**src/rtl/host_interface_burst.sv**
```systemverilog
// FX2 GPIF host bridge: decodes the registered state/ctl stream into device-interface
// accesses, with counted write bursts, auto-increment addressing and a prefetching read FIFO.
module host_interface_burst #(
    parameter int DATA_WIDTH = 16,
    parameter int ADDR_WIDTH = 16,
    parameter int TC_WIDTH   = 32,
    parameter int FIFO_DEPTH = 4,
    parameter int ADDR_INC   = 1
) (
    input  logic                  ifclk,
    input  logic                  resetb,
    input  logic [2:0]            ctl,
    input  logic [3:0]            state,
    input  logic [DATA_WIDTH-1:0] data_i,
    output logic [DATA_WIDTH-1:0] data_o,
    output logic                  data_oe,
    output logic [1:0]            rdy,
    output logic [ADDR_WIDTH-1:0] di_term_addr,
    output logic [ADDR_WIDTH-1:0] di_reg_addr,
    output logic [DATA_WIDTH-1:0] di_reg_datai,
    input  logic [DATA_WIDTH-1:0] di_reg_datao,
    output logic                  di_read,
    input  logic                  di_read_rdy,
    output logic                  di_write,
    input  logic                  di_write_rdy
);
    localparam logic [3:0] ST_SETEP   = 4'd1;
    localparam logic [3:0] ST_SETADDR = 4'd2;
    localparam logic [3:0] ST_RDDATA  = 4'd4;
    localparam logic [3:0] ST_RDTC_LO = 4'd7;
    localparam logic [3:0] ST_WRDATA  = 4'd8;
    localparam logic [3:0] ST_RDTC_HI = 4'd9;
    localparam int PW = $clog2(FIFO_DEPTH);
    localparam int CW = PW + 1;
    localparam logic [CW-1:0] DEPTH_C = CW'(FIFO_DEPTH);

    logic [3:0]            state_q;
    logic [2:1]            ctl_q;
    logic [DATA_WIDTH-1:0] data_q;
    logic [ADDR_WIDTH-1:0] term_addr_q, term_addr_d;
    logic [ADDR_WIDTH-1:0] reg_addr_q, reg_addr_d;
    logic [DATA_WIDTH-1:0] reg_datai_q, reg_datai_d;
    logic                  read_q, read_d;
    logic                  write_q, write_d;
    logic [1:0]            rdy_q, rdy_d;
    logic                  oe_q, oe_d;
    logic [DATA_WIDTH-1:0] dout_q, dout_d;
    logic [TC_WIDTH-1:0]   tc_q, tc_d;
    logic [TC_WIDTH-1:0]   tc_reset_q, tc_reset_d;
    logic [PW-1:0]         wr_ptr_q, wr_ptr_d, rd_ptr_q, rd_ptr_d;
    logic [CW-1:0]         count_q, count_d;
    logic [DATA_WIDTH-1:0] mem [FIFO_DEPTH];
    logic [2*DATA_WIDTH-1:0] tc_ext;
    logic push, pop, flush, strobe, active;
    logic ctl_unused;

    assign ctl_unused = ctl[0];
    assign strobe = ctl_q[1];
    assign active = ctl_q[2];

    always_comb begin
        term_addr_d = term_addr_q;
        reg_addr_d  = reg_addr_q;
        reg_datai_d = reg_datai_q;
        tc_d        = tc_q;
        tc_reset_d  = tc_reset_q;
        read_d      = 1'b0;
        write_d     = 1'b0;
        rdy_d       = 2'b00;
        oe_d        = 1'b0;
        push        = 1'b0;
        pop         = 1'b0;
        flush       = 1'b1;
        tc_ext      = '0;
        tc_ext[TC_WIDTH-1:0] = tc_reset_q;

        // The address steps at the end of each access pulse; an explicit SETADDR load wins.
        if (ADDR_INC != 0 && (read_q || write_q))
            reg_addr_d = reg_addr_q + ADDR_WIDTH'(1);

        case (state_q)
            ST_SETEP: begin
                rdy_d = 2'b01;
                if (strobe) term_addr_d = data_q[ADDR_WIDTH-1:0];
            end
            ST_SETADDR: begin
                rdy_d = 2'b01;
                if (strobe) reg_addr_d = data_q[ADDR_WIDTH-1:0];
            end
            ST_RDTC_LO: begin
                rdy_d = 2'b01;
                if (strobe) begin
                    tc_ext[DATA_WIDTH-1:0] = data_q;
                    tc_reset_d = tc_ext[TC_WIDTH-1:0];
                    tc_d       = tc_ext[TC_WIDTH-1:0];
                end
            end
            ST_RDTC_HI: begin
                rdy_d = 2'b01;
                if (strobe && TC_WIDTH > DATA_WIDTH) begin
                    tc_ext[2*DATA_WIDTH-1:DATA_WIDTH] = data_q;
                    tc_reset_d = tc_ext[TC_WIDTH-1:0];
                    tc_d       = tc_ext[TC_WIDTH-1:0];
                end
            end
            ST_WRDATA: begin
                if (!active) begin
                    tc_d = tc_reset_q;
                end else if (strobe && tc_q != '0) begin
                    write_d     = 1'b1;
                    reg_datai_d = data_q;
                    tc_d        = tc_q - TC_WIDTH'(1);
                end
                rdy_d = {tc_d == '0, di_write_rdy && tc_d != '0};
            end
            ST_RDDATA: begin
                oe_d = 1'b1;
                if (!active) begin
                    tc_d = tc_reset_q;
                end else begin
                    flush = 1'b0;
                    push  = read_q;
                    pop   = strobe && count_q != '0;
                    // A read still in flight already owns a slot, so it counts against free space.
                    if (di_read_rdy && tc_q != '0 && (count_q + CW'(read_q)) < DEPTH_C) begin
                        read_d = 1'b1;
                        tc_d   = tc_q - TC_WIDTH'(1);
                    end
                end
            end
            default: ;
        endcase

        if (flush) begin
            wr_ptr_d = '0;
            rd_ptr_d = '0;
            count_d  = '0;
            dout_d   = '0;
        end else begin
            wr_ptr_d = push ? wr_ptr_q + PW'(1) : wr_ptr_q;
            rd_ptr_d = pop  ? rd_ptr_q + PW'(1) : rd_ptr_q;
            count_d  = count_q + CW'(push) - CW'(pop);
            dout_d   = (push && wr_ptr_q == rd_ptr_d) ? di_reg_datao : mem[rd_ptr_d];
        end

        if (state_q == ST_RDDATA)
            rdy_d = {tc_d == '0 && count_d == '0 && !read_d, count_d != '0};
    end

    always_ff @(posedge ifclk) begin
        if (push) mem[wr_ptr_q] <= di_reg_datao;
    end

    always_ff @(posedge ifclk or negedge resetb) begin
        if (!resetb) begin
            state_q     <= '0;
            ctl_q       <= '0;
            data_q      <= '0;
            term_addr_q <= '0;
            reg_addr_q  <= '0;
            reg_datai_q <= '0;
            read_q      <= 1'b0;
            write_q     <= 1'b0;
            rdy_q       <= '0;
            oe_q        <= 1'b0;
            dout_q      <= '0;
            tc_q        <= '0;
            tc_reset_q  <= '0;
            wr_ptr_q    <= '0;
            rd_ptr_q    <= '0;
            count_q     <= '0;
        end else begin
            state_q     <= state;
            ctl_q       <= ctl[2:1];
            data_q      <= data_i;
            term_addr_q <= term_addr_d;
            reg_addr_q  <= reg_addr_d;
            reg_datai_q <= reg_datai_d;
            read_q      <= read_d;
            write_q     <= write_d;
            rdy_q       <= rdy_d;
            oe_q        <= oe_d;
            dout_q      <= dout_d;
            tc_q        <= tc_d;
            tc_reset_q  <= tc_reset_d;
            wr_ptr_q    <= wr_ptr_d;
            rd_ptr_q    <= rd_ptr_d;
            count_q     <= count_d;
        end
    end

    assign data_o       = dout_q;
    assign data_oe      = oe_q;
    assign rdy          = rdy_q;
    assign di_term_addr = term_addr_q;
    assign di_reg_addr  = reg_addr_q;
    assign di_reg_datai = reg_datai_q;
    assign di_read      = read_q;
    assign di_write     = write_q;
endmodule
```
**config.mk**
```make
export PLATFORM = ihp-sg13g2
export DESIGN_NAME = host_interface_burst
export DESIGN_NICKNAME = d
export VERILOG_FILES = /design/src/rtl/host_interface_burst.sv
export SDC_FILE = /design/constraint.sdc
export NUM_CORES = 1
export LEC_CHECK = 0
export BUFFER_PORTS_ARGS = -buffer_cell sg13g2_buf_1
export CAP_MARGIN = 10
export CORE_UTILIZATION = 40
export CTS_BUF_LIST = sg13g2_buf_8
export CTS_CLUSTER_DIAMETER = 200
export CTS_CLUSTER_SIZE = 4
export DETAILED_ROUTE_END_ITERATION = 16
export RECOVER_POWER = 50
export SYNTH_ARGS = -nofsm -noshare
export SYNTH_HDL_FRONTEND = slang
export SYNTH_SLANG_ARGS = --single-unit
```
**constraint.sdc**
```tcl
create_clock -name ifclk -period 3 [get_ports ifclk]
set_input_delay 0.6 -clock ifclk [delete_from_list [all_inputs] [get_ports ifclk]]
set_output_delay 0.6 -clock ifclk [all_outputs]
set_load 0.005 [all_outputs]
```
**ihp-sg13g2_excerpts/config.mk**
```make
# Excerpt of ihp-sg13g2/config.mk
# The design's config.mk overrides what is set with ?=.
export DONT_USE_CELLS += \
sg13g2_lgcp_1 \
sg13g2_sighold \
sg13g2_slgcp_1 \
sg13g2_dfrbp_2
export CORE_MARGIN ?= 17.5
export PLACE_DENSITY ?= 0.65
export MIN_ROUTING_LAYER    ?= Metal2
export MAX_ROUTING_LAYER    ?= Metal5
```
**ihp-sg13g2_excerpts/tech.lef**
```lef
# Excerpt of ihp-sg13g2/lef/sg13g2_tech.lef
LAYER Metal2
  TYPE ROUTING ;
  DIRECTION VERTICAL ;
  PITCH 0.48 ;
  WIDTH 0.20 ;
END Metal2
LAYER Metal3
  TYPE ROUTING ;
  DIRECTION HORIZONTAL ;
  PITCH 0.42 ;
  WIDTH 0.20 ;
END Metal3
LAYER Metal4
  TYPE ROUTING ;
  DIRECTION VERTICAL ;
  PITCH 0.48 ;
  WIDTH 0.20 ;
END Metal4
LAYER Metal5
  TYPE ROUTING ;
  DIRECTION HORIZONTAL ;
  PITCH 0.42 ;
  WIDTH 0.20 ;
END Metal5
# Excerpt of ihp-sg13g2/lef/sg13g2_stdcell.lef
SITE CoreSite
  CLASS CORE ;
  SIZE 0.48 BY 3.78 ;
END CoreSite
```
**ihp-sg13g2_excerpts/setRC.tcl**
```tcl
# Excerpt of ihp-sg13g2/setRC.tcl
# Resistance in kohm and capacitance in pF, per um of wire. Final timing uses extracted values instead.
set_layer_rc -layer Metal2 -resistance 2.53519E-03 -capacitance 1.69121E-04
set_layer_rc -layer Metal3 -resistance 1.54329E-03 -capacitance 1.82832E-04
set_layer_rc -layer Metal4 -resistance 6.31424E-04 -capacitance 1.66454E-04
set_layer_rc -layer Metal5 -resistance 6.84051E-04 -capacitance 8.57431E-05
set_wire_rc -signal -resistance 2.07259E-03 -capacitance 1.73072E-04
set_wire_rc -clock -resistance 2.48603E-03 -capacitance 1.44812E-04
```
**ihp-sg13g2_excerpts/cells.lib**
```liberty
/* An excerpt, not the whole library; the values are those that the flow read. It holds, for a
   selection of cell families, the type with the most instances after synthesis of the first run. It
   also covers part of the worst setup path after synthesis of the first run. Some of that path's
   arcs have their delay table, with only the index points near the path's slews and loads. Where
   several tables fit an arc's edges, the slowest sets its delay; tables that set no delay on this
   path are left out. The other tables are samples, cut to their first index points. Other cells,
   attributes and tables are omitted. */
/* ihp-sg13g2/lib/sg13g2_stdcell_typ_1p20V_25C.lib */
library (sg13g2_stdcell_typ_1p20V_25C) {
  delay_model : table_lookup;
  capacitive_load_unit (1,pf);
  leakage_power_unit : "1pW";
  time_unit : "1ns";
  voltage_unit : "1V";
  nom_temperature : 25;
  nom_voltage : 1.2;
  operating_conditions (sg13g2_stdcell_typ_1p20V_25C) {
    process : 1;
    temperature : 25;
    voltage : 1.2;
  }
  power_lut_template (POWER_7x7ds1) {
    variable_1 : input_transition_time;
    variable_2 : total_output_net_capacitance;
  }
  lu_table_template (TIMING_DELAY_7x7ds1) {
    variable_1 : input_net_transition;
    variable_2 : total_output_net_capacitance;
  }
  power_lut_template (passive_POWER_7x1ds1) {
    variable_1 : input_transition_time;
  }
  cell (sg13g2_a21o_1) {
    area : 12.7008;
    pin (X) {
      direction : "output";
      function : "((A1*A2)+B1)";
      timing () {
        related_pin : "B1";
        timing_sense : positive_unate;
        timing_type : combinational;
        when : "(A1 * !A2)";
        cell_rise (TIMING_DELAY_7x7ds1) {
          index_1 ("0.0186, 0.0966");
          index_2 ("0.001, 0.0234, 0.039");
          values ( \
            "0.0528939, 0.119182, 0.162454", \
            "0.0869486, 0.154797, 0.198204" \
          );
        }
      }
    }
    pin (A1) {
      direction : "input";
      capacitance : 0.00271758;
      rise_capacitance : 0.00270998;
      fall_capacitance : 0.00272519;
    }
    pin (A2) {
      direction : "input";
      capacitance : 0.00280734;
      rise_capacitance : 0.00285139;
      fall_capacitance : 0.00276328;
    }
    pin (B1) {
      direction : "input";
      capacitance : 0.00263163;
      rise_capacitance : 0.00269596;
      fall_capacitance : 0.00256731;
    }
  }
  cell (sg13g2_buf_1) {
    area : 7.2576;
    cell_leakage_power : 110.317;
    pin (X) {
      direction : "output";
      function : "A";
      timing () {
        related_pin : "A";
        timing_sense : positive_unate;
        timing_type : combinational;
        cell_fall (TIMING_DELAY_7x7ds1) {
          index_1 ("0.0186, 0.0966");
          index_2 ("0.001, 0.0234, 0.039");
          values ( \
            "0.0526983, 0.107891, 0.142774", \
            "0.0854813, 0.142136, 0.177085" \
          );
        }
      }
    }
    pin (A) {
      direction : "input";
      capacitance : 0.00226339;
      rise_capacitance : 0.00229273;
      fall_capacitance : 0.00223405;
    }
  }
  cell (sg13g2_dfrbpq_1) {
    area : 48.9888;
    cell_leakage_power : 510.516;
    pin (Q) {
      direction : "output";
      function : "IQ";
    }
    pin (CLK) {
      direction : "input";
      capacitance : 0.00276968;
      rise_capacitance : 0.00296935;
      fall_capacitance : 0.00253673;
      internal_power () {
        rise_power (passive_POWER_7x1ds1) {
          index_1 ("0.0186, 0.0966, 0.174");
          values ( \
            "0.0110468, 0.0106605, 0.0106869" \
          );
        }
      }
    }
    pin (D) {
      direction : "input";
      capacitance : 0.00141962;
      rise_capacitance : 0.00140953;
      fall_capacitance : 0.00142972;
    }
    pin (RESET_B) {
      direction : "input";
      capacitance : 0.00508666;
      rise_capacitance : 0.00509659;
      fall_capacitance : 0.00507838;
    }
    ff (IQ,IQN) {
      clear : "RESET_B'";
      clocked_on : "CLK";
      next_state : "D";
    }
  }
  cell (sg13g2_mux2_1) {
    area : 18.144;
    cell_leakage_power : 246.339;
    pin (X) {
      direction : "output";
      function : "(!S*A0)+(S*A1)";
      timing () {
        related_pin : "S";
        timing_sense : negative_unate;
        timing_type : combinational;
        when : "(A0 * !A1)";
        cell_fall (TIMING_DELAY_7x7ds1) {
          index_1 ("0.0966, 0.174, 0.3294");
          index_2 ("0.001, 0.0234");
          values ( \
            "0.171992, 0.237997", \
            "0.193266, 0.259153", \
            "0.223782, 0.289763" \
          );
        }
      }
      internal_power () {
        related_pin : "S";
        rise_power (POWER_7x7ds1) {
          index_1 ("0.0186, 0.0966");
          index_2 ("0.001, 0.0234");
          values ( \
            "0.00907677, 0.00945737", \
            "0.00898543, 0.00934673" \
          );
        }
      }
    }
    pin (A0) {
      direction : "input";
      capacitance : 0.00278055;
      rise_capacitance : 0.00282301;
      fall_capacitance : 0.00273808;
    }
    pin (A1) {
      direction : "input";
      capacitance : 0.00288461;
      rise_capacitance : 0.0029269;
      fall_capacitance : 0.00284232;
    }
    pin (S) {
      direction : "input";
      capacitance : 0.00505031;
      rise_capacitance : 0.00509659;
      fall_capacitance : 0.00500403;
    }
  }
  cell (sg13g2_nand2_1) {
    area : 7.2576;
    cell_leakage_power : 81.2456;
    pin (Y) {
      direction : "output";
      function : "!(A*B)";
    }
    pin (A) {
      direction : "input";
      capacitance : 0.00288593;
      rise_capacitance : 0.00292764;
      fall_capacitance : 0.00284422;
    }
    pin (B) {
      direction : "input";
      capacitance : 0.00297812;
      rise_capacitance : 0.00309603;
      fall_capacitance : 0.0028602;
    }
  }
  cell (sg13g2_nand3_1) {
    area : 9.072;
    pin (Y) {
      direction : "output";
      function : "!(A*B*C)";
      timing () {
        related_pin : "A";
        timing_sense : negative_unate;
        timing_type : combinational;
        cell_fall (TIMING_DELAY_7x7ds1) {
          index_1 ("0.0186, 0.0966");
          index_2 ("0.001, 0.0234");
          values ( \
            "0.0439296, 0.180243", \
            "0.0694206, 0.217081" \
          );
        }
      }
    }
    pin (A) {
      direction : "input";
      capacitance : 0.00287977;
      rise_capacitance : 0.00291574;
      fall_capacitance : 0.0028438;
    }
    pin (B) {
      direction : "input";
      capacitance : 0.00300949;
      rise_capacitance : 0.00311491;
      fall_capacitance : 0.00290407;
    }
    pin (C) {
      direction : "input";
      capacitance : 0.00297917;
      rise_capacitance : 0.00310025;
      fall_capacitance : 0.00285809;
    }
  }
  cell (sg13g2_nand4_1) {
    area : 10.8864;
    pin (Y) {
      direction : "output";
      function : "!(A*B*C*D)";
      timing () {
        related_pin : "C";
        timing_sense : negative_unate;
        timing_type : combinational;
        cell_fall (TIMING_DELAY_7x7ds1) {
          index_1 ("0.0966, 0.174");
          index_2 ("0.001, 0.0234");
          values ( \
            "0.10484, 0.287102", \
            "0.122763, 0.31317" \
          );
        }
      }
    }
    pin (A) {
      direction : "input";
      capacitance : 0.00287103;
      rise_capacitance : 0.00290247;
      fall_capacitance : 0.00283958;
    }
    pin (B) {
      direction : "input";
      capacitance : 0.00301034;
      rise_capacitance : 0.00310698;
      fall_capacitance : 0.00291369;
    }
    pin (C) {
      direction : "input";
      capacitance : 0.00302907;
      rise_capacitance : 0.00313842;
      fall_capacitance : 0.00291972;
    }
    pin (D) {
      direction : "input";
      capacitance : 0.00299934;
      rise_capacitance : 0.00312127;
      fall_capacitance : 0.00287742;
    }
  }
  cell (sg13g2_nor4_2) {
    area : 21.7728;
    pin (Y) {
      direction : "output";
      function : "!(A+B+C+D)";
      timing () {
        related_pin : "D";
        timing_sense : negative_unate;
        timing_type : combinational;
        cell_rise (TIMING_DELAY_7x7ds1) {
          index_1 ("0.0186, 0.0966");
          index_2 ("0.001, 0.0468, 0.078");
          values ( \
            "0.0622659, 0.339914, 0.524625", \
            "0.0865372, 0.365531, 0.550956" \
          );
        }
      }
    }
    pin (A) {
      direction : "input";
      capacitance : 0.00575888;
      rise_capacitance : 0.00569235;
      fall_capacitance : 0.0058254;
    }
    pin (B) {
      direction : "input";
      capacitance : 0.00571716;
      rise_capacitance : 0.00569981;
      fall_capacitance : 0.0057345;
    }
    pin (C) {
      direction : "input";
      capacitance : 0.00567206;
      rise_capacitance : 0.00570015;
      fall_capacitance : 0.00564397;
    }
    pin (D) {
      direction : "input";
      capacitance : 0.00553397;
      rise_capacitance : 0.00571868;
      fall_capacitance : 0.00534926;
    }
  }
  cell (sg13g2_o21ai_1) {
    area : 9.072;
    cell_leakage_power : 126.64;
    pin (Y) {
      direction : "output";
      function : "!((A1+A2)*B1)";
    }
    pin (A1) {
      direction : "input";
      capacitance : 0.00337155;
      rise_capacitance : 0.00346418;
      fall_capacitance : 0.00327892;
    }
    pin (A2) {
      direction : "input";
      capacitance : 0.0033406;
      rise_capacitance : 0.00352754;
      fall_capacitance : 0.00315366;
    }
    pin (B1) {
      direction : "input";
      capacitance : 0.00320963;
      rise_capacitance : 0.00329962;
      fall_capacitance : 0.00311964;
    }
  }
  cell (sg13g2_or4_1) {
    area : 14.5152;
    pin (X) {
      direction : "output";
      function : "(A+B+C+D)";
      timing () {
        related_pin : "A";
        timing_sense : positive_unate;
        timing_type : combinational;
        cell_fall (TIMING_DELAY_7x7ds1) {
          index_1 ("0.0186, 0.0966, 0.174");
          index_2 ("0.001, 0.0234");
          values ( \
            "0.186325, 0.273292", \
            "0.21251, 0.299456", \
            "0.231399, 0.318971" \
          );
        }
      }
    }
    pin (A) {
      direction : "input";
      capacitance : 0.00258785;
      rise_capacitance : 0.00260102;
      fall_capacitance : 0.00257468;
    }
    pin (B) {
      direction : "input";
      capacitance : 0.00249715;
      rise_capacitance : 0.00253225;
      fall_capacitance : 0.00246206;
    }
    pin (C) {
      direction : "input";
      capacitance : 0.00246439;
      rise_capacitance : 0.00251537;
      fall_capacitance : 0.00241342;
    }
    pin (D) {
      direction : "input";
      capacitance : 0.00238229;
      rise_capacitance : 0.00248657;
      fall_capacitance : 0.00227801;
    }
  }
}
```
Yosys cells after proc, flatten, opt, wreduce, memory -nomap -nowiden
Memory sizes are Yosys's and may differ from the RTL's.
Cells that the tools add are included.
- latch bits: 0
- input port bits: 43
- bits in writable memories: 64
- ROM bits: 0
- word-level logic and storage cells: 96
- register bits after elaboration: 162
- output and inout port bits: 69
- memories: 1
- multiplexer cells: 38
- $lt $le $gt $ge: 1
- reduce and logical (&&, ||, !) cells: 23
- equality and inequality tests: 7
- shift operators: 0
- bitwise gates (word level): 2
- multipliers: 0
- add/subtract/negate cells: 7
- div/mod/pow operators: 0
- memories (memory ; depth ; width ; rd ports ; clocked after memory_dff ; wr ports ; RTL line ; text):
    mem ; 4 ; 16 ; 1 ; 0 ; 1 ; 52 ; logic [DATA_WIDTH-1:0] mem [FIFO_DEPTH];
- operators with widths (cell ; number):
    $mux W32 ; 8
    $pmux W32 S4 ; 1
    $mux W16 ; 6
    $logic_not A32 Y1 ; 2
    $pmux W32 S2 ; 1
    $reduce_bool A32 Y1 ; 2
    $sub A32 B1 Y32 const B ; 1
    $add A16 B1 Y16 const B ; 1
    $mux W1 ; 15
    $mux W2 ; 5
    $reduce_and A3 Y1 ; 3
    $eq A4 B3 Y1 const B ; 2
    $eq A4 B4 Y1 const B ; 2
    $logic_and A1 B1 Y1 ; 8
    $add A3 B1 Y3 ; 2
    $reduce_bool A3 Y1 ; 2
    $add A2 B1 Y2 const B ; 2
    $eq A4 B1 Y1 const B ; 1
    $eq A4 B2 Y1 const B ; 1
    $pmux W2 S2 ; 1
    $reduce_or A4 Y1 ; 1
    $logic_not A3 Y1 ; 1
    $lt A3 B3 Y1 const B ; 1
    $mux W3 ; 1
    other kinds (7) ; 8

Longest topological paths before layout
Gate-level depths: netlist of the first run.
- depth in word-level cells: 10
- mapped depth: 16
- mapped depth without buffers: 11

Worst setup path after synthesis of the first run
OpenSTA, ideal clock, no wires.
- path kind: input-to-reg
- start point: input port di_read_rdy
- end point: register rdy_q[1], in the netlist rdy[1]
- path buffers: 2
- cell stages on the path: 12
- arrival: 2.063 ns
- library setup time: 0.117 ns
- slack: 0.820 ns
- data required time: 2.883 ns
- cells stage by stage: nor2b_1 mux2_1 buf_2 nand3_1 buf_1 nor3_1 mux2_1 a221oi_1 nand4_1 or4_1 nor4_2 a21o_1
- word-level cells in the longest chain between the ends: 9
- elaborated cells on any way between the ends: 13
- those cells by class: mux: 7; reduce/logical: 6
- RTL lines (element ; RTL line ; text):
    start: declaration ; 23 ; input logic di_read_rdy,
    $logic_and A1 B1 Y1 * (2 in series) ; 125 ; if (di_read_rdy && tc_q != '0 && (count_q + CW'(read_q)) < DEPTH_C) begin
    $mux W32 ; 125 ;
    $mux W32 ; 118 ; if (!active) begin
    $pmux W32 S4 ; 81 ; case (state_q)
    $logic_not A32 Y1 ; 147 ; rdy_d = {tc_d == '0 && count_d == '0 && !read_d, count_d != '0};
    $logic_and A1 B1 Y1 ; 147 ;
    $logic_and A1 B1 Y1 * ; 147 ;
    $mux W2 * ; 146 ; if (state_q == ST_RDDATA)
    net rdy_d[1] ; 45 ; logic [1:0] rdy_q, rdy_d;
    end signal: assignment ; 181 ; rdy_q <= rdy_d;
    end: declaration ; 45 ;
Mark *: on every way through the listed nets, which the timed path passes. The rest lies on a longest branch.
A chain may end at the register's enable or synchronous reset.

Worst setup path after layout of the first run
- start point: register tc_q[18]
- end point: register rdy_q[1], in the netlist rdy[1]
- word-level cells in the longest chain between the ends: 10
- elaborated cells on any way between the ends: 23
- those cells by class: add/sub: 1; mux: 13; reduce/logical: 9
- RTL lines (element ; RTL line ; text):
    start: declaration ; 48 ; logic [TC_WIDTH-1:0] tc_q, tc_d;
    start signal: assignment ; 184 ; tc_q <= tc_d;
    branches (longest 9 deep; another with $sub A32 B1 Y32) ; n/a ;
    $mux W2 * ; 146 ;
    net rdy_d[1] ; 45 ;
Mark *: on every way through the listed nets, which the timed path passes. The select of a mux whose other input is x is not followed.

Cells and area after synthesis of the first run, for the excerpt's cell types
- cells by type (cell ; number ; area of all instances (um^2)):
    dfrbpq_1 ; 226 ; 11071.5
    mux2_1 ; 131 ; 2376.9
    nand2_1 ; 113 ; 820.1
    buf_1 ; 85 ; 616.9
    o21ai_1 ; 81 ; 734.8
    nand3_1 ; 52 ; 471.7
    nand4_1 ; 25 ; 272.2
    a21o_1 ; 17 ; 215.9
    or4_1 ; 13 ; 188.7
    nor4_2 ; 8 ; 174.2
    other types (26) ; 464 ; 5035.5
    all cells ; 1215 ; 21978.4

Cell delays on the worst setup path before layout of the first run
OpenSTA, ideal clock, no wires.
- path kind: input-to-reg
- arrival at the input port: 0.6000 ns
- arcs (cell ; arc ; transitions ; input transition (ns) ; output load (pF) ; cell delay (ns)):
    nor2b_1 ; B_N->Y ; rise->rise ; 0.0000 ; 0.0028 ; 0.0746
    mux2_1 ; A0->X ; rise->rise ; 0.0570 ; 0.0027 ; 0.1001
    buf_2 ; A->X ; rise->rise ; 0.0310 ; 0.0303 ; 0.1071
    nand3_1 ; A->Y ; rise->fall ; 0.0723 ; 0.0022 ; 0.0694
    buf_1 ; A->X ; fall->fall ; 0.0648 ; 0.0249 ; 0.1316
    nor3_1 ; B->Y ; fall->rise ; 0.0847 ; 0.0051 ; 0.1296
    mux2_1 ; S->X ; rise->fall ; 0.1080 ; 0.0029 ; 0.1808
    a221oi_1 ; B1->Y ; fall->rise ; 0.0360 ; 0.0061 ; 0.1469
    nand4_1 ; C->Y ; rise->fall ; 0.1449 ; 0.0026 ; 0.1292
    or4_1 ; A->X ; fall->fall ; 0.0817 ; 0.0054 ; 0.2244
    nor4_2 ; D->Y ; fall->rise ; 0.0496 ; 0.0027 ; 0.0822
    a21o_1 ; B1->X ; rise->rise ; 0.0935 ; 0.0014 ; 0.0868
- arrival: 2.0626 ns
- data required time: 2.8827 ns
- slack: 0.8200 ns

==> metrics, run 1 <==
CP required 3.20 ns; TAP cells 0; vias per inst 6.80; power per standard cell area 350 mW/mm^2; Ports 112; gpl congestion 0.540; Min-Delay Path Class reg2reg; Setup crit start tc_q[18]$_DFF_PN0_; Int Pwr 6.95 mW; Clk pwr share 33.6%; Die Span Y between 200 and 300 um; Final HPWL DP 37,800 um; run status finished, violations left; FF+latch count, synth 226; Combinational Power Share between 10% and 20%; max-fanout violation count 1; Worst-Margin Slew 0.666 ns; Die ar. around 0.073 sq mm; Final TNS setup 0 ns; Tmin final 2.71 ns; Post-route DRC 0; Yosys warnings 1; Distinct cells, synth 36; Metal2 WL 23,700 um; Initial Util a little over 40%; Leakage just under 2000 nW; Post-Syn Instances 1,215; layout cell share with drive strength beyond 1 7.15%; core area roughly 0.054 sq mm; Hold-fix buffers, CTS 0; TritonCTS clock tree built; maximum vdd ir drop 4.67 mV; Max Cap Viol 0; sw frac 21.0%; fin util 46.6%; CP Class reg2reg; Max Clk Rate 0.369 GHz; leading register cell type out of synthesis dfrbpq_1; routed length per instance between 30 and 40 um; RSZ-0062 raised after global routing false; Final Hold Viols 0; Layout area overhead 14.3%; layout net count around 1,500; Final Cycle Share between 90% and 100%; CP max FO 8; Setup Skew 0.0169 ns; CP arrival between 2 and 3 ns; H-tree levels 4; CTS Buf Count 74; Post-Route WL 49,500 um; Reg clk slew, reported paths ~0.030 ns; Flop pwr share 54.5%; first-pass GRT wire length 74,800 um; initial antenna violation count 0; Post-CTS Setup Repair Bufs 0; Metal3 wire len 23,000 um; synthesized area between 0.02 and 0.025 sq mm; Sw Pwr 1.85 mW; placed cells between 1,000 and 1,500; post-CTS sizing 0; DRT iter0 DRCs approximately 830; Num Clock Sinks around 230; Layout Cells excl Fill 1,482; GR Overflow Total 0; Seq/Total Area, Yosys 50.4%; pin count of the biggest net entering global routing 17; pre-CTS setup slack ~0.37 ns; row count 61; Worst setup SP type flop; WL Metal4 around 2700 um; reg2reg start tc_q[18]$_DFF_PN0_; port buffer count 110; CTS root buf buf_8; hold slack 0.311 ns; # setup viols final 0; GRT Overall Usage 8.88%; Hold Startpoint di_term_addr[5]$_DFFE_PN0P_; failing checks fanout limit; drt first pass iters 5; Avg Cell Area, Syn 18.1 sq um; Die Width 269 um; routed via count 10,100; number of global-route vias before repair 10,300; Ant. Diodes 0; worst setup margin approximately 0.29 ns; critical path endpoint category flop; Slew Viols, Final 0; CTS max path bufs 3; Slew Limit Headroom 73.4%; antenna-violating nets left 0; Clock Latency Late Sink between 0.3 and 0.4 ns
## worst max-delay path, cell delays in order (launching register included)
cell and delay, ns:
dfrbpq_1 0.23, nor4_1 0.30, nand4_1 0.40, nor4_2 0.32, buf_1 0.24, a221oi_1 0.18
a21o_1 0.18, nor3_2 0.13, nand4_1 0.16, nor4_1 0.28, a21o_1 0.18
## Yosys cell counts (6+ instances only)
cell / instances / area [sq um]
o21ai_1: 81 / 735
nor3_1: 27 / 245
inv_1: 59 / 321
mux4_1: 16 / 610
or2_1: 7 / 63.5
a21oi_1: 49 / 445
nand4_1: 25 / 272
a221oi_1: 31 / 450
buf_4: 10 / 145
buf_1: 85 / 617
nand3_1: 52 / 472
mux2_1: 131 / 2380
and3_1: 10 / 127
a22oi_1: 33 / 358
nor4_1: 17 / 185
nand2b_1: 20 / 181
nor4_2: 8 / 174
dfrbpq_1: 226 / 11100
and4_1: 8 / 116
xor2_1: 10 / 145
and2_1: 23 / 209
nor3_2: 6 / 98.0
nor2b_1: 10 / 90.7
nand2_1: 113 / 820
xnor2_1: 25 / 363
buf_2: 18 / 163
or4_1: 13 / 189
a21o_1: 17 / 216
or3_1: 8 / 102
nor2_1: 66 / 479
## stage by stage
stage / power, mW / area (sq um)
floorplan: 5.45 / 22400
global route: 9.10 / 25100
global placement: 5.82 / 23200
finish: 8.80 / 25100
detailed placement: 5.84 / 23200
CTS: 8.79 / 25100
## power by group through the flow
stage                     sequential (mW)  clock, mW  combinational, mW
final                                4.80       2.96               1.04
after global routing                 4.83       3.13               1.14
after CTS                            4.80       2.97               1.03
after detailed placement             4.82          0               1.02
after global placement               4.81          0               1.01
after floorplan                      4.69          0              0.756
## layer usage
layer / vias to the layer above / part of all wire, % / track usage (%)
Metal4: 16 / 5.4 / 0.296
Metal1: 4952 / - / -
Metal2: 4764 / 48 / 20.8
Metal3: 349 / 46 / 15.0
Metal5: - / 0.34 / 0
## worst paths after layout
check	end	slack, ns	cells past startpoint
setup / recovery	rdy[1]$_DFF_PN0_	0.29	10
setup reg to reg	rdy[1]$_DFF_PN0_	0.29	10
min in group asynchronous	di_reg_addr[7]$_DFF_PN0_	0.77	2
hold reg to reg	di_term_addr[5]$_DFFE_PN0P_	0.31	1
hold / removal	di_term_addr[5]$_DFFE_PN0P_	0.31	1
max in group asynchronous	count_q[1]$_DFF_PN0_	1.60	4
## state kept, by name, indices dropped and copies added (netlist names)
signal / count
count_q: 3
ctl_q: 2
data_o: 16
data_oe: 1
data_q: 16
di_read: 1
di_reg_addr: 16
di_reg_datai: 16
di_term_addr: 16
di_write: 1
mem: 64
rd_ptr_q: 2
rdy: 2
state_q: 4
tc_q: 32
tc_reset_q: 32
wr_ptr_q: 2
## layout make-up
| cell class | count | area (sq um) |
|---|---|---|
| Clock buffer | 81 | 1910 |
| Timing Repair Buffer | 236 | 1730 |
| Fill cell | 3115 | 28800 |
| Inverter | 59 | 321 |
| Tie cell | 64 | 464 |
| Sequential cell | 226 | 11100 |
| Multi-Input combinational cell | 815 | 9630 |
| Clock inverter | 1 | 7.26 |
## cells by family after synthesis
| logic type | after synthesis | synth area share [%] |
|---|---|---|
| flops | 226 | 50.4 |
| simple gates | 422 | 17.9 |
| other cells | 1 | 0.0330 |
| mux | 147 | 13.6 |
| buf+inv | 173 | 5.78 |
| compound gates | 211 | 10.0 |
| xor+xnor | 35 | 2.31 |
## placed cells by master, fill, tap and decap left out, types with 23 or more instances in the layout
cell type / instances
nor2_1: 66
nand4_1: 25
tiehi: 64
o21ai_1: 81
a21oi_1: 49
nand3_1: 52
nand2_1: 113
a221oi_1: 31
and2_1: 23
inv_1: 59
dfrbpq_1: 226
buf_8: 81
mux2_1: 131
nor3_1: 27
a22oi_1: 33
xnor2_1: 25
buf_1: 229
Note: power is estimated with default switching activity, not from simulation.
==> inputs of run 2 (changes only) <==
- ABC_AREA: default -> 1
- CTS_BUF_LIST: sg13g2_buf_8 -> default
==> run 2 against run 1 <==
  * The run still ends with fanout limit unresolved
  * Die area up 6.9%
  * Total power up 28%
  * Sequential cell count unchanged
  * Sequential share of layout area is 5.7 points lower
  * Synthesized cell count up 38%
  * Sequential power shrank 4%
  * Combinational power grew 32%
  * Clock power rose by 77%
  * Hold slack got worse by 0.028 ns
  * Critical path depth grew 12
  * Core utilization grew 2.5 points
  * Global-route usage barely moved
  * Largest cell class unchanged
==> metrics, run 2 <==
run status finished, violations left; failing checks fanout limit; FF+latch count, synth 226; Yosys top cell by area dfrbpq_1; CTS max path bufs 3; Final Hold Viols 0; post-CTS sizing 0; Slew Limit Headroom 68.0%; row count 64; gpl congestion between 0.4 and 0.5; antenna-violating nets left 0; worst setup margin 0.255 ns; Die Span Y 279 um; critical path endpoint category flop; leading register cell type out of synthesis dfrbpq_1; Sw Pwr 2.36 mW; CP required 3.26 ns; Reg2Reg Setup Slack 0.26 ns; Min-Delay Path Class reg2reg; Worst-Margin Slew 0.803 ns; Slew Viols, Final 0; Post-Syn Instances 1,682; Final Cycle Share 91.5%; drt first pass iters 4; TAP cells 0; Final HPWL DP 40,100 um; first-pass GRT wire length 80,400 um; H-tree levels 4; Tmin final roughly 2.7 ns; Combinational Power Share 12.2%; Clock Latency Late Sink 0.39 ns; Die Width 279 um; Die ar. 0.0776 sq mm; CP max FO 8; Reg clk slew, reported paths 0.02 ns; Layout area overhead 21.6%; pre-CTS setup slack 0.289 ns; routed length per instance 26.1 um; DRT iter0 DRCs 670; top cells by area, synth dfrbpq_1 47%, nand2_1 11%, o21ai_1 6.7%; top flop regs mem x64, tc_q x32, tc_reset_q x32; GRT Overall Usage between 8 and 9%; vias per inst 5.88; Int Pwr 8.87 mW; max-fanout violation count 1; Seq/Total Area, Yosys between 40% and 50%; RSZ-0062 raised after global routing false; sw frac 21.0%; layout net count between 2,000 and 2,500; hold slack 0.283 ns; Num Clock Sinks ~230; Post-route DRC 0; Biggest register mem; reg2reg start tc_q[0]$_DFF_PN0_; hold path depth 2; Max Clk Rate 0.364 GHz; Leakage 2070 nW; CTS Buf Count between 70 and 80; CTS root buf buf_8; GR Overflow Total 0; routed via count 11,800; core area 0.0588 sq mm; CP arrival 3.01 ns; Clk pwr share a little under half; Worst setup SP type flop; FF-to-FF End rdy[1]$_DFF_PN0_; number of global-route vias before repair around 12,000; Post-Route WL 52,300 um; maximum vdd ir drop 10.5 mV; CP Class reg2reg; Avg Cell Area, Syn ~14 sq um; commonest cells after routing, fill and taps aside 357 x nand2_1, 262 x buf_1, 226 x dfrbpq_1; Yosys warnings 1; synthesized area 0.0237 sq mm; Synth top area share 46.7%; layout cell share with drive strength beyond 1 13.7%; # setup viols final 0; TritonCTS clock tree built; placed cells about 1,900; R2R depth 22; Flop pwr share 41.1%; Layout Cells excl Fill 2,004; port buffer count 110; Max Cap Viol 0; Initial Util 40.4%; pin count of the biggest net entering global routing 17; Commonest cells post-synth 357 x nand2_1, 226 x dfrbpq_1, 174 x o21ai_1; commonest non-fill, non-tap cell in the layout nand2_1; count leader, synth nand2_1; Hold Startpoint mem[1][2]$_DFFE_PP_; power per standard cell area between 300 and 400 mW/mm^2; max reg flops 64; fill cell count 3,455; Worst Hold Path EP mem[1][2]$_DFFE_PP_; Final TNS setup 0 ns; Distinct cells, synth 33; Ant. Diodes 0; Setup Skew 0.00923 ns; initial antenna violation count 0; Hold-fix buffers, CTS 0; Ports 112
[run 2: power groups by stage]
stage          Combinational [mW]  Clock, mW  Sequential, mW
2_1_floorplan                1.01          0            4.57
3_3_place_gp                 1.32          0            4.63
3_5_place_dp                 1.35          0            4.64
4_1_cts                      1.36       5.26            4.62
5_1_grt                      1.53       5.41            4.65
6_report                     1.37       5.24            4.62
[run 2: metal layers]
layer	GRT usage (%)	wire (um)	vias to the layer above
Metal2	21.5	26300	5367
Metal4	0.200	2290	2
Metal1	-	-	6096
Metal5	0	7	-
Metal3	14.4	23700	318
[run 2: worst max path at each step]
stage                       from               end
2_1_floorplan  tc_q[0]$_DFF_PN0_  rdy[1]$_DFF_PN0_
3_3_place_gp   tc_q[0]$_DFF_PN0_  rdy[1]$_DFF_PN0_
3_5_place_dp   tc_q[0]$_DFF_PN0_  rdy[1]$_DFF_PN0_
4_1_cts        tc_q[0]$_DFF_PN0_  rdy[1]$_DFF_PN0_
5_1_grt        tc_q[0]$_DFF_PN0_  rdy[1]$_DFF_PN0_
6_report       tc_q[0]$_DFF_PN0_  rdy[1]$_DFF_PN0_
[run 2: worst max-delay path: stages (launching register included)]
cell      delay [ns]
dfrbpq_1        0.22
nor2_2          0.12
nand4_1         0.19
nor3_2          0.14
nand3_1         0.19
nor3_2          0.14
nand3_1         0.16
nor3_2          0.13
nand3_1         0.18
buf_1           0.12
nand2_2         0.04
buf_8           0.10
buf_1           0.09
buf_8           0.09
nor2_1          0.05
nor3_2          0.08
nor2b_1         0.13
nand3_1         0.14
nor2_2          0.10
nand2_2         0.07
nor2_2          0.06
nand2_2         0.05
nand2_2         0.03
[run 2: cell families (layout without fill, tap and decap cells)]
| group | after synthesis | in the layout | synth area share [%] |
|---|---|---|---|
| other cells | 1 | 64 | 0.0306 |
| xor+xnor | 22 | 22 | 1.35 |
| compound gates | 281 | 281 | 11.4 |
| buf+inv | 270 | 529 | 8.53 |
| flops | 226 | 226 | 46.7 |
| simple gates | 882 | 882 | 32.0 |
[run 2: repair_timing]
item	4_1_cts	5_1_grt
endpoints found under the hold margin	0	0
endpoints found under the setup margin	0	5
setup buffers	0	7
[run 2: area by class of cell]
cell class | count | area, sq um | share of cell area (%)
inverter | 174 | 949 | 3.29
timing repair buffer | 273 | 2080 | 7.20
clock buffer | 81 | 3650 | 12.7
sequential | 226 | 11100 | 38.4
clock inverter | 1 | 7.26 | 0.0252
multi-input combinational | 1185 | 10600 | 36.8
tie | 64 | 464 | 1.61
[run 2: stage by stage]
| step | power, mW | utilization, % | instance area [sq um] |
|---|---|---|---|
| 6_report | 11.2 | 49.1 | 28800 |
| 5_1_grt | 11.6 | 49.1 | 28800 |
| 4_1_cts | 11.2 | 49.0 | 28800 |
| 3_5_place_dp | 5.99 | 42.8 | 25100 |
| 3_3_place_gp | 5.95 | 42.8 | 25100 |
| 2_1_floorplan | 5.58 | - | 24200 |
